`config.mk`:
```
export PLATFORM = asap7
export DESIGN_NAME = twohot_decode
export DESIGN_NICKNAME = d
export VERILOG_FILES = /design/src/rtl/twohot_decode.sv
export SDC_FILE = /design/constraint.sdc
export NUM_CORES = 1
export LEC_CHECK = 0
export ABC_AREA = 1
export BUFFER_PORTS_ARGS = -buffer_cell BUFx2_ASAP7_75t_R
export CAP_MARGIN = 20
export CORE_AREA = 0.8 0.8 4.9 5.1
export CORNER = BC
export DETAILED_ROUTE_END_ITERATION = 12
export DIE_AREA = 0 0 5.7 5.9
export PLACE_DENSITY = 0.36
export SKIP_LAST_GASP = 1
export SLEW_MARGIN = 5
export SYNTH_ARGS = -nofsm -noshare
export SYNTH_HDL_FRONTEND = slang
export SYNTH_SLANG_ARGS = --single-unit
```
`constraint.sdc`:
```
# times in ps, capacitances in fF
create_clock -name vclk -period 90
set_clock_uncertainty 15 [all_clocks]
set_input_delay 9 -clock vclk [all_inputs]
set_output_delay 9 -clock vclk [all_outputs]
set_load 0.5 [all_outputs]
```
`src/rtl/twohot_decode.sv`:
```
// rtl/twohot_decode.sv - combinational two-hot detector with MSB/LSB index encoders
//
// Ports:
//   data    in  N     candidate word
//   two_hot out 1     exactly two bits of data are set
//   hi      out IDXW  index of the highest set bit (0 unless two_hot)
//   lo      out IDXW  index of the lowest set bit (0 unless two_hot)
module twohot_decode #(
  parameter int N    = 4,
  parameter int IDXW = $clog2(N)
) (
  input  logic [N-1:0]    data,
  output logic            two_hot,
  output logic [IDXW-1:0] hi,
  output logic [IDXW-1:0] lo
);

  logic [5:0]      ones;
  logic [IDXW-1:0] msb;
  logic [IDXW-1:0] lsb;

  always_comb begin
    ones = '0;
    msb  = '0;
    lsb  = '0;
    // Ascending scan leaves the highest set index in msb; descending scan leaves the lowest in lsb.
    for (int i = 0; i < N; i++) begin
      if (data[i]) begin
        ones = ones + 6'd1;
        msb  = IDXW'(i);
      end
    end
    for (int i = N - 1; i >= 0; i--) begin
      if (data[i]) begin
        lsb = IDXW'(i);
      end
    end
    two_hot = (ones == 6'd2);
    hi      = two_hot ? msb : '0;
    lo      = two_hot ? lsb : '0;
  end

endmodule

```
After elaboration in Yosys (flattened, before gate mapping)
Cells that the tools add are included.
{"block": "word_totals", "rom_bits": 0, "in_bits": 4, "elab_cells": 17, "mem_bits_rw": 0, "out_inout_bits": 5, "mem_count": 0, "latch_bits": 0, "regBits": 0}
{"block": "op_classes", "n_bitwise": 0, "n_lt_le_gt_ge": 0, "div": 0, "eq_ne": 1, "shift": 0, "mux": 13, "n_addsub": 3, "mul": 0, "reduce_logical": 0}
{"cell": "adder 6 x 1 -> 6 bit (second input constant)", "count": 3}
{"cell": "two-way mux 6 bit", "count": 3}
{"cell": "two-way mux 2 bit", "count": 8}
{"cell": "equality test 6 x 2 -> 1 bit (second input constant)", "count": 1}
{"cell": "two-way mux 1 bit", "count": 2}

Longest topological paths before layout
Gate-level depths: netlist (run 1).
{"block": "depth", "ltp_word": 9, "ltp_mapped": 5, "depth_no_buf": 4}

Least setup slack after synthesis (run 1)
Ideal clock, no wire load.
{"block": "synth_path", "kind": "input to output", "start": "input port data[3]", "end": "output port hi[0]", "slack_ps": 1.2, "t_required_ps": 66.0, "path_stages": 5, "arrival_ps": 64.8, "n_path_buf": 1, "cell_sequence": "BUFx6f NOR2x2 NOR2x2 NAND2x2 AOI21x1"}
{"block": "synth_between", "elab_chain_cells": 3, "elab_cells_between_ends": 4, "classes_between": "eq/ne: 1; mux: 3"}
{"item": "from (decl)", "line": "12", "text": "input logic [N-1:0] data,"}
{"item": "two-way mux 6 bit", "line": "28", "text": "if (data[i]) begin"}
{"item": "equality test 6 x 2 -> 1 bit", "line": "38", "text": "two_hot = (ones == 6'd2);"}
{"item": "two-way mux 2 bit *", "line": "39", "text": "hi = two_hot ? msb : '0;"}
{"item": "to (decl)", "line": "14", "text": "output logic [IDXW-1:0] hi,"}
Every way passes the cells marked *; elsewhere a longest branch is shown, timed or not.

Worst setup path after layout (run 1)
{"block": "layout_path", "start": "input port data[2]", "end": "output port hi[0]"}
{"block": "layout_between", "elab_chain_cells": 5, "elab_cells_between_ends": 7, "classes_between": "add/sub: 1; eq/ne: 1; mux: 5"}
{"item": "two-way mux 6 bit", "line": "28"}
{"item": "adder 6 x 1 -> 6 bit", "line": "29", "text": "ones = ones + 6'd1;"}
{"item": "two-way mux 6 bit", "line": "28"}
{"item": "equality test 6 x 2 -> 1 bit", "line": "38"}
{"item": "two-way mux 2 bit *", "line": "39"}
Marked as above.

==> results of run 1 <==
[where the power goes]
part	internal, mW	total [mW]	switching, mW	leakage, nW
registers	0	0	0	0
logic	0.0418	0.0725	0.0308	3.33
clock network	0	0	0	0
[synthesized netlist by cell type]
cell | number | area share (%)
INVx1_ASAP7_75t_R | 1 | 1.5
NAND2x1_ASAP7_75t_R | 1 | 3.0
NOR2x1_ASAP7_75t_R | 1 | 3.0
BUFx12f_ASAP7_75t_R | 1 | 9.0
AND3x1_ASAP7_75t_R | 2 | 6.0
AOI21x1_ASAP7_75t_R | 3 | 12
BUFx6f_ASAP7_75t_R | 3 | 15
NOR2x2_ASAP7_75t_R | 3 | 15
OAI22x1_ASAP7_75t_R | 1 | 5.0
NAND2x2_ASAP7_75t_R | 5 | 25
AOI22x1_ASAP7_75t_R | 1 | 5.0
[cell families (layout without fill, tap and decap cells)]
group                  after synthesis  count (layout)  share of synthesized area (%)
AND/OR/NAND/NOR                     12              12                          52.26
AO/OA/AOI/OAI                        5               5                          22.11
buffers and inverters                5              15                          25.63
[final cells by class]
type                       instances  area share, %
multi-input combinational         17          43.80
timing repair buffer              14          38.04
tap                               30          17.29
inverter                           1         0.8646
[per-layer routing]
layer  track usage (%)  vias up  share of wire (%)
M6                   0        0                  0
M4              0.7389        3                 11
M1                   -       90                  -
M2               3.640       89                 32
M7                   0        -                  0
M5              0.5256        0                5.3
M3               3.353       13                 50
[path summary, 6_finish.rpt]
| kind | startpoint | endpoint | slack, ps | depth (start not counted) |
|---|---|---|---|---|
| max | data[2] | hi[0] | -11 | 6 |
| min | data[1] | lo[0] | 36 | 3 |
[timing repair]
item | 4_1_cts | 5_1_grt
setup buffers | 1 | 0
hold endpoints to repair | 0 | 0
resized for setup | 22 | 0
hold buffers | 0 | 0
setup endpoints to repair | 5 | 5
pin swaps | 10 | 5
[worst max-delay path: stages]
cell	delay (ps)
BUFx12f_ASAP7_75t_R	11
NOR2x2_ASAP7_75t_R	11
NOR2x2_ASAP7_75t_R	9
NAND2x2_ASAP7_75t_R	14
AOI21x1_ASAP7_75t_R	8
BUFx3_ASAP7_75t_R	13
[through the flow]
| step | TNS [ps] | hold slack [ps] | instances | instance area (sq um) |
|---|---|---|---|---|
| after global routing | -59.31 | 38.14 | 62 | 5.059 |
| after global placement | -108.7 | 48.52 | 61 | 4.082 |
| after floorplan | 0 | 25.34 | 22 | 2.901 |
| after detailed placement | -111.3 | 48.38 | 61 | 4.082 |
| final | -41.80 | 36.48 | 62 | 5.059 |
| after CTS | -46.62 | 36.41 | 62 | 5.059 |
==> qor.csv, run 1 <==
stage;metric;value;unit
outcome;outcome;finished, violations left;
outcome;violations_in_the_final_reports;negative setup slack;
flow_run;max-cap-violations;0;
floorplanning;die-height;5.900;um
global_route;grt_pass1_wl;78;um
floorplanning;io-pin-count;9;
cells_and_area;most-common-layout-cells;10 x BUFx3_ASAP7_75t_R, 6 x NAND2x2_ASAP7_75t_R, 4 x BUFx12f_ASAP7_75t_R, 3 x NOR2x2_ASAP7_75t_R, 3 x AOI21x1_ASAP7_75t_R;
cells_and_area;utilization;30.84;%
setup_path;critical_path.endpoint_type;output pin;
drt;dr_wl_m3;19;um
drt;remaining_drc_errors;0;
pwr;power_per_cell_area;14340;nW/um^2
cells_and_area;finish.net_count;38;
floorplanning;core-area;16.40;sq um
timing;layout_setup_ws;-11.29;ps
placed_design;gpl.final_weighted_congestion;0.4583;
floorplanning;total_die_area;33.63;sq um
floorplanning;num_rows;15;
cells_and_area;multi_input_comb_area;2.216;sq um
timing;setup_viol;5;
timing;max-slew-margin-rel;93.28;%
timing;post_route_fraction_of_the_period_consumed_by_the_critical_path;112.5;%
cells_and_area;seqCellArea;0;sq um
timing;worst_pin_slew;21.49;ps
yosys;number_of_distinct_library_cells_after_synthesis;11;
placed_design;port-buffer-count;9;
yosys;synth.net_count;26;
setup_path;crit_fanout;5;
yosys;synthesis.area_per_instance;0.1319;sq um
setup_path;critPathLaunchType;input pin;
pwr;worst_ir_drop_vdd;0.002188;V
setup_path;arrival;77;ps
cells_and_area;clock_buffer_count;0;
yosys;netlist_instances;22;
cells_and_area;fillCellCount;87;
drt;vias;195;
cells_and_area;diodes;0;
pwr;p_leak;3.334;nW
setup_path;critPathKind;input pin to output pin;
yosys;ys_seq_area_share;0;%
floorplanning;chipWidth;5.700;um
placed_design;dpl.hpwl;41.70;um
timing;max_freq;9873;MHz
cells_and_area;nFlopsAndLatches;0;
hold_path;kind_of_path_behind_the_tightest_hold_check;input pin to output pin;
setup_path;critical_path_data_required_time;66;ps
yosys;netlist_area;2.901;sq um
drt;wl;38;um
floorplanning;initial_core_util;17.69;%
drt;ant_nets;0;
timing;setup_repair_after_global_routing_missed_its_margin;yes;
yosys;yosysWarnings;1;
cells_and_area;most_common_library_cell_in_the_layout_ignoring_fill_and_taps;BUFx3_ASAP7_75t_R;
drt;detailroute.wirelength.m4;4;um
global_route;grt_overflow_total;0;
cells_and_area;proportion_of_layout_cells_with_a_drive_suffix_above_1;71.88;%
pwr;totalPowerFinal;72.55;uW
timing;layout_min_cycle_time;101.3;ps
global_route;grt_pass1_vias;185;
drt;wl_per_instance;0.6129;um
global_route;grt_start_max_net_pins;7;
cells_and_area;syn2layout_area_growth;74.40;%
timing;hold_violations;0;
drt;detail_route.wirelength.m2;12;um
placed_design;preCtsSetupSlack;-27.88;ps
drt;drt_first_pass_iters;1;
global_route;tot_gr_track_use;1.703;%
drt;initialDrtViolationCount;0;
timing;report.final.slew_viol_count;0;
drt;post_drt_via_cell_ratio;3.145;
(Power assumes the default switching activity.)
==> inputs of run 2 (changes only) <==
--- a/config.mk
+++ b/config.mk
@@ -18,3 +18,4 @@
 export SYNTH_ARGS = -nofsm -noshare
 export SYNTH_HDL_FRONTEND = slang
 export SYNTH_SLANG_ARGS = --single-unit
+export TNS_END_PERCENT = 10
==> qor.csv, run 2 (synthesized netlist as in run 1, its figures left out) <==
stage;metric;value;unit
setup_path;critical_path_data_required_time;66;ps
placed_design;dpl.hpwl;41.70;um
cells_and_area;most-common-layout-cells;7 x BUFx3_ASAP7_75t_R, 6 x NAND2x2_ASAP7_75t_R;
floorplanning;initial_core_util;17.69;%
floorplanning;die-height;5.900;um
drt;wl_per_instance;0.6290;um
global_route;grt_start_max_net_pins;7;
pwr;pwr-share-seq;0;%
timing;layout_setup_ws;-12.66;ps
cells_and_area;multi_input_comb_area;2.216;sq um
cells_and_area;syn2layout_area_growth;68.87;%
floorplanning;core-area;16.40;sq um
floorplanning;total_die_area;33.63;sq um
timing;post_route_fraction_of_the_period_consumed_by_the_critical_path;114.1;%
timing;tns;-48.31;ps
pwr;worst_ir_drop_vdd;0.002071;V
hold_path;hold-path-cell-count;3;
setup_path;timing.critical_path.slowest_cell_delay;14;ps
cells_and_area;clock_buffer_count;0;
timing;max_freq;9741;MHz
setup_path;path_buf_inv;2;
drt;ant_nets;0;
pwr;p_int;38.53;uW
floorplanning;io-pin-count;9;
placed_design;gpl.final_weighted_congestion;0.4583;
cells_and_area;proportion_of_layout_cells_with_a_drive_suffix_above_1;71.88;%
cells_and_area;fillCellCount;91;
timing;setup_repair_after_global_routing_missed_its_margin;yes;
pwr;pwr-share-clk;0;%
drt;wl;39;um
drt;detailroute.wirelength.m4;4;um
pwr;power_per_cell_area;14130;nW/um^2
hold_path;timing.hold.worst.start;data[1];
drt;initialDrtViolationCount;0;
cells_and_area;post-route-cell-area;4.899;sq um
global_route;grt_pass1_wl;74;um
setup_path;cpLargestDelayFamily;simple AND/OR/NAND/NOR gates;
drt;highest-signal-layer;M5;
setup_path;arrival;79;ps
timing;setup_viol;5;
pwr;p_leak;3.128;nW
global_route;grt_overflow_total;0;
pwr;combinational_power_share;100.0;%
pwr;p_sw;30.70;uW
setup_path;critPathKind;input pin to output pin;
setup_path;critical_path.endpoint_type;output pin;
setup_path;crit_fanout;5;
drt;detail_route.wirelength.m2;13;um
global_route;tot_gr_track_use;1.616;%
drt;dr_wl_m3;18;um
drt;drt_first_pass_iters;1;
outcome;violations_in_the_final_reports;negative setup slack;
hold_path;worst_hold_path.endpoint;lo[0];
cells_and_area;finish.net_count;38;
hold_path;kind_of_path_behind_the_tightest_hold_check;input pin to output pin;
clock_network;postCtsHoldBufs;0;
setup_path;critical_path.cell_chain;BUFx6f -> NOR2x2 -> NOR2x2 -> NAND2x2 -> AOI21x1 -> BUFx3;
drt;post_drt_via_cell_ratio;3.226;
pwr;netSwitchingFraction;44.34;%
cells_and_area;most_common_library_cell_in_the_layout_ignoring_fill_and_taps;BUFx3_ASAP7_75t_R;
timing;report.final.slew_viol_count;0;
setup_path;worst_path_max_delay_cell;NAND2x2_ASAP7_75t_R;
timing;worst_pin_slew;21.49;ps
placed_design;port-buffer-count;9;
placed_design;dpl-instance-area;4.082;sq um
drt;vias;200;
flow_run;max-cap-violations;0;
cells_and_area;diodes;0;
global_route;grt_pass1_vias;193;
cells_and_area;nFlopsAndLatches;0;
timing;max-slew-margin-rel;93.28;%
timing;layout_min_cycle_time;102.7;ps
floorplanning;num_rows;15;
drt;remaining_drc_errors;0;
outcome;outcome;finished, violations left;
timing;hold_violations;0;
setup_path;most_frequent_cell_on_the_critical_path;NOR2x2_ASAP7_75t_R;
setup_path;critPathLaunchType;input pin;
floorplanning;chipWidth;5.700;um
cells_and_area;seqCellArea;0;sq um
-- run 2: changes by cell type in the layout (fill, tap and decap cells not counted) --
cell	before	now
BUFx3_ASAP7_75t_R	10	7
BUFx12f_ASAP7_75t_R	4	3
BUFx2_ASAP7_75t_R	0	3
BUFx6f_ASAP7_75t_R	0	1
-- run 2: power groups by stage --
stage	clock network (mW)	logic, mW	registers, mW
after floorplan	0	0.0474	0
after global placement	0	0.0546	0
after detailed placement	0	0.0550	0
after CTS	0	0.0682	0
after global routing	0	0.0724	0
final	0	0.0692	0
-- run 2: how the worst max path moves through the flow --
stage          cells after the start  startpoint    end  slack [ps]
2_1_floorplan                      5     data[3]  hi[0]           1
4_1_cts                            6     data[3]  hi[0]         -14
5_1_grt                            6     data[2]  hi[0]         -15
3_3_place_gp                       6     data[2]  hi[0]         -27
3_5_place_dp                       6     data[2]  hi[0]         -28
6_report                           6     data[0]  hi[0]         -13
-- run 2: final cells by class --
| class | count | area share [%] |
|---|---|---|
| Multi-Input combinational cell | 17 | 45.24 |
| Timing Repair Buffer | 14 | 36.01 |
| Tap cell | 30 | 17.86 |
| Inverter | 1 | 0.8929 |
-- run 2: metrics by stage --
step           total power, mW  util [%]  hold WS (ps)  worst slack, ps  cells
6_report               0.06923     29.87         37.24           -12.66     62
5_1_grt                0.07237     29.87         38.91           -15.43     62
4_1_cts                0.06820     29.16         38.35           -14.32     62
3_5_place_dp           0.05500     24.89         48.38           -27.88     61
3_3_place_gp           0.05463     24.89         48.52           -26.90     61
2_1_floorplan          0.04741         -         25.34            1.216     22
-- run 2: repair_timing --
action,4_1_cts,5_1_grt
setup buffers,1,0
cloned,0,0
pin swaps,9,5
hold endpoints to repair,0,0
setup endpoints to repair,5,5
resized for setup,17,1
-- run 2: per-layer routing --
| metal | up-vias | GRT usage [%] |
|---|---|---|
| M7 | - | 0 |
| M6 | 0 | 0 |
| M5 | 0 | 0.5256 |
| M4 | 3 | 0.7389 |
| M3 | 11 | 3.057 |
| M2 | 96 | 3.533 |
| M1 | 90 | - |
-- run 2: tightest hold or removal path: cells and delay by family --
family	cells	cell delay [ps]
simple gates	1	11
buf+inv	2	23
==> inputs of run 3 (changes only) <==
--- a/config.mk
+++ b/config.mk
@@ -5,14 +5,14 @@
 export SDC_FILE = /design/constraint.sdc
 export NUM_CORES = 1
 export LEC_CHECK = 0
-export ABC_AREA = 1
 export BUFFER_PORTS_ARGS = -buffer_cell BUFx2_ASAP7_75t_R
 export CAP_MARGIN = 20
 export CORE_AREA = 0.8 0.8 4.9 5.1
 export CORNER = BC
 export DETAILED_ROUTE_END_ITERATION = 12
 export DIE_AREA = 0 0 5.7 5.9
-export PLACE_DENSITY = 0.36
+export MAX_ROUTING_LAYER = M5
+export PLACE_DENSITY = 0.3
 export SKIP_LAST_GASP = 1
 export SLEW_MARGIN = 5
 export SYNTH_ARGS = -nofsm -noshare
==> qor.csv, run 3 <==
stage;metric;value;unit
outcome;outcome;finished, violations left;
outcome;violations_in_the_final_reports;negative setup slack;
drt;wl_per_instance;0.8500;um
cells_and_area;finish.net_count;36;
drt;wl;51;um
clock_network;postCtsSetupRepairBufs;0;
setup_path;crit_fanout;5;
drt;detailroute.wirelength.m4;2;um
placed_design;dpl.cell_count;60;
yosys;yosys.area.top_type;XOR2x2_ASAP7_75t_R;
floorplanning;core-area;16.40;sq um
drt;dr_wl_m3;21;um
pwr;pwr-share-clk;0;%
cells_and_area;clock_buffer_count;0;
timing;report.final.slew_viol_count;0;
timing;hold_violations;0;
yosys;largest_cells_by_area_after_synthesis;XOR2x2_ASAP7_75t_R 37%, AND4x2_ASAP7_75t_R 20%, AND3x1_ASAP7_75t_R 10%;
setup_path;arrival;85;ps
yosys;ys_seq_area_share;0;%
cells_and_area;proportion_of_layout_cells_with_a_drive_suffix_above_1;80.00;%
placed_design;port-buffer-count;9;
yosys;synth.net_count;21;
yosys;number_of_distinct_library_cells_after_synthesis;8;
global_route;tot_gr_track_use;2.499;%
placed_design;dpl-instance-area;3.601;sq um
drt;post_drt_via_cell_ratio;3.433;
timing;max-slew-margin-rel;95.55;%
floorplanning;total_die_area;33.63;sq um
cells_and_area;seqCellArea;0;sq um
timing;setup_repair_after_global_routing_missed_its_margin;yes;
hold_path;timing.hold.worst.start;data[2];
floorplanning;num_rows;15;
drt;detail_route.wirelength.m2;26;um
yosys;synth_xor_xnor_area_share;37.29;%
hold_path;kind_of_path_behind_the_tightest_hold_check;input pin to output pin;
drt;remaining_drc_errors;0;
cells_and_area;diodes;0;
setup_path;critPathKind;input pin to output pin;
global_route;grt_pass1_vias;210;
cells_and_area;nFlopsAndLatches;0;
pwr;pwr-share-seq;0;%
pwr;netSwitchingFraction;28.85;%
pwr;power_per_cell_area;14030;nW/um^2
setup_path;critical_path.endpoint_type;output pin;
global_route;grt_pass1_wl;87;um
hold_path;hold-path-cell-count;3;
setup_path;critical_path_data_required_time;66;ps
timing;layout_min_cycle_time;108.8;ps
timing;worst_pin_slew;14.24;ps
global_route;grt_start_max_net_pins;6;
placed_design;dpl.hpwl;42.60;um
timing;layout_setup_ws;-18.79;ps
global_route;grt_overflow_total;0;
drt;drt_first_pass_iters;1;
yosys;yosysWarnings;1;
floorplanning;chipWidth;5.700;um
pwr;combinational_power_share;100.0;%
cells_and_area;syn2layout_area_growth;142.4;%
drt;initialDrtViolationCount;0;
yosys;simple_logic_cell_fraction_of_the_synthesized_area;46.61;%
yosys;complex_gate_fraction_of_the_synthesized_area;5.932;%
timing;post_route_fraction_of_the_period_consumed_by_the_critical_path;120.9;%
timing;max_freq;9192;MHz
setup_path;critPathLaunchType;input pin;
cells_and_area;post_layout_cell_count;60;
yosys;netlist_instances;17;
yosys;synth_fa_ha_area_share;0;%
timing;setup_viol;5;
yosys;synthesis.area_per_instance;0.1012;sq um
cells_and_area;most-common-layout-cells;6 x BUFx3_ASAP7_75t_R, 4 x XOR2x2_ASAP7_75t_R, 3 x INVx1_ASAP7_75t_R, 3 x AND4x2_ASAP7_75t_R, 3 x BUFx2_ASAP7_75t_R;
floorplanning;io-pin-count;9;
floorplanning;die-height;5.900;um
pwr;p_leak;2.881;nW
floorplanning;initial_core_util;10.49;%
yosys;netlist_area;1.720;sq um
yosys;synth_commonest_cells;4 x INVx1_ASAP7_75t_R, 4 x XOR2x2_ASAP7_75t_R, 3 x AND4x2_ASAP7_75t_R;
yosys;synth_top_cell_area_share;37.29;%
cells_and_area;post-route-cell-area;4.170;sq um
hold_path;worst_hold_path.endpoint;lo[1];
pwr;p_sw;16.88;uW
yosys;combinational_family_with_the_most_area_after_synthesis;simple AND/OR/NAND/NOR gates;
drt;ant_nets;0;
cells_and_area;most_common_library_cell_in_the_layout_ignoring_fill_and_taps;BUFx3_ASAP7_75t_R;
pwr;p_int;41.63;uW
drt;vias;206;
pwr;worst_ir_drop_vdd;0.002398;V
flow_run;max-cap-violations;0;
clock_network;postCtsHoldBufs;0;
placed_design;gpl.final_weighted_congestion;0.4466;
-- run 3: timing repair --
| action | CTS | global route |
|---|---|---|
| pin swaps | 6 | 0 |
| resized for setup | 17 | 0 |
| cloned | 0 | 0 |
| setup endpoints to repair | 5 | 5 |
-- run 3: stage by stage --
step | setup slack [ps] | power (mW) | hold slack [ps] | TNS [ps] | util [%]
after global routing | -20.55 | 0.06121 | 42.28 | -76.44 | 25.42
after global placement | -29.15 | 0.04848 | 47.25 | -113.6 | 21.96
after detailed placement | -29.79 | 0.04837 | 47.43 | -113.5 | 21.96
after floorplan | 4.130 | 0.02538 | 11.08 | 0 | -
after CTS | -18.54 | 0.05914 | 40.59 | -64.91 | 25.42
final | -18.79 | 0.05852 | 40.53 | -64.71 | 25.42
-- run 3: logic make-up (layout without fill, tap and decap cells) --
logic type,after synthesis,in the layout
xor+xnor,4,4
compound gates,1,1
buf+inv,4,17
simple gates,8,8
-- run 3: worst max-delay path: stages --
cell and delay, ps:
BUFx12f_ASAP7_75t_R 10, XOR2x2_ASAP7_75t_R 19, AND3x1_ASAP7_75t_R 12, OR3x2_ASAP7_75t_R 22
BUFx3_ASAP7_75t_R 12
-- run 3: worst max path at each step --
stage	start	end	slack [ps]
global route	data[3]	hi[0]	-21
floorplan	data[3]	hi[0]	4
detailed placement	data[3]	hi[0]	-30
global placement	data[3]	hi[0]	-29
CTS	data[3]	hi[0]	-19
finish	data[3]	hi[0]	-19
-- run 3: cell type report --
cell class                      count  area (sq um)
Fill cell                          87         12.23
Inverter                            4        0.1895
Multi-Input combinational cell     13         1.545
Tap cell                           30        0.8748
Timing Repair Buffer               13         1.560
-- run 3: metal layers --
layer | vias to the layer above | global-route usage [%] | part of all wire (%)
M5 | 0 | 0 | 0
M6 | 0 | - | 0
M1 | 84 | - | -
M7 | - | - | 0
M2 | 109 | 5.353 | 51
M3 | 11 | 3.748 | 41
M4 | 2 | 0 | 3.9
-- run 3: power groups by stage --
stage                     clock network (mW)  logic, mW  registers, mW
final                                      0     0.0585              0
after global routing                       0     0.0612              0
after CTS                                  0     0.0591              0
after detailed placement                   0     0.0484              0
after global placement                     0     0.0485              0
after floorplan                            0     0.0254              0
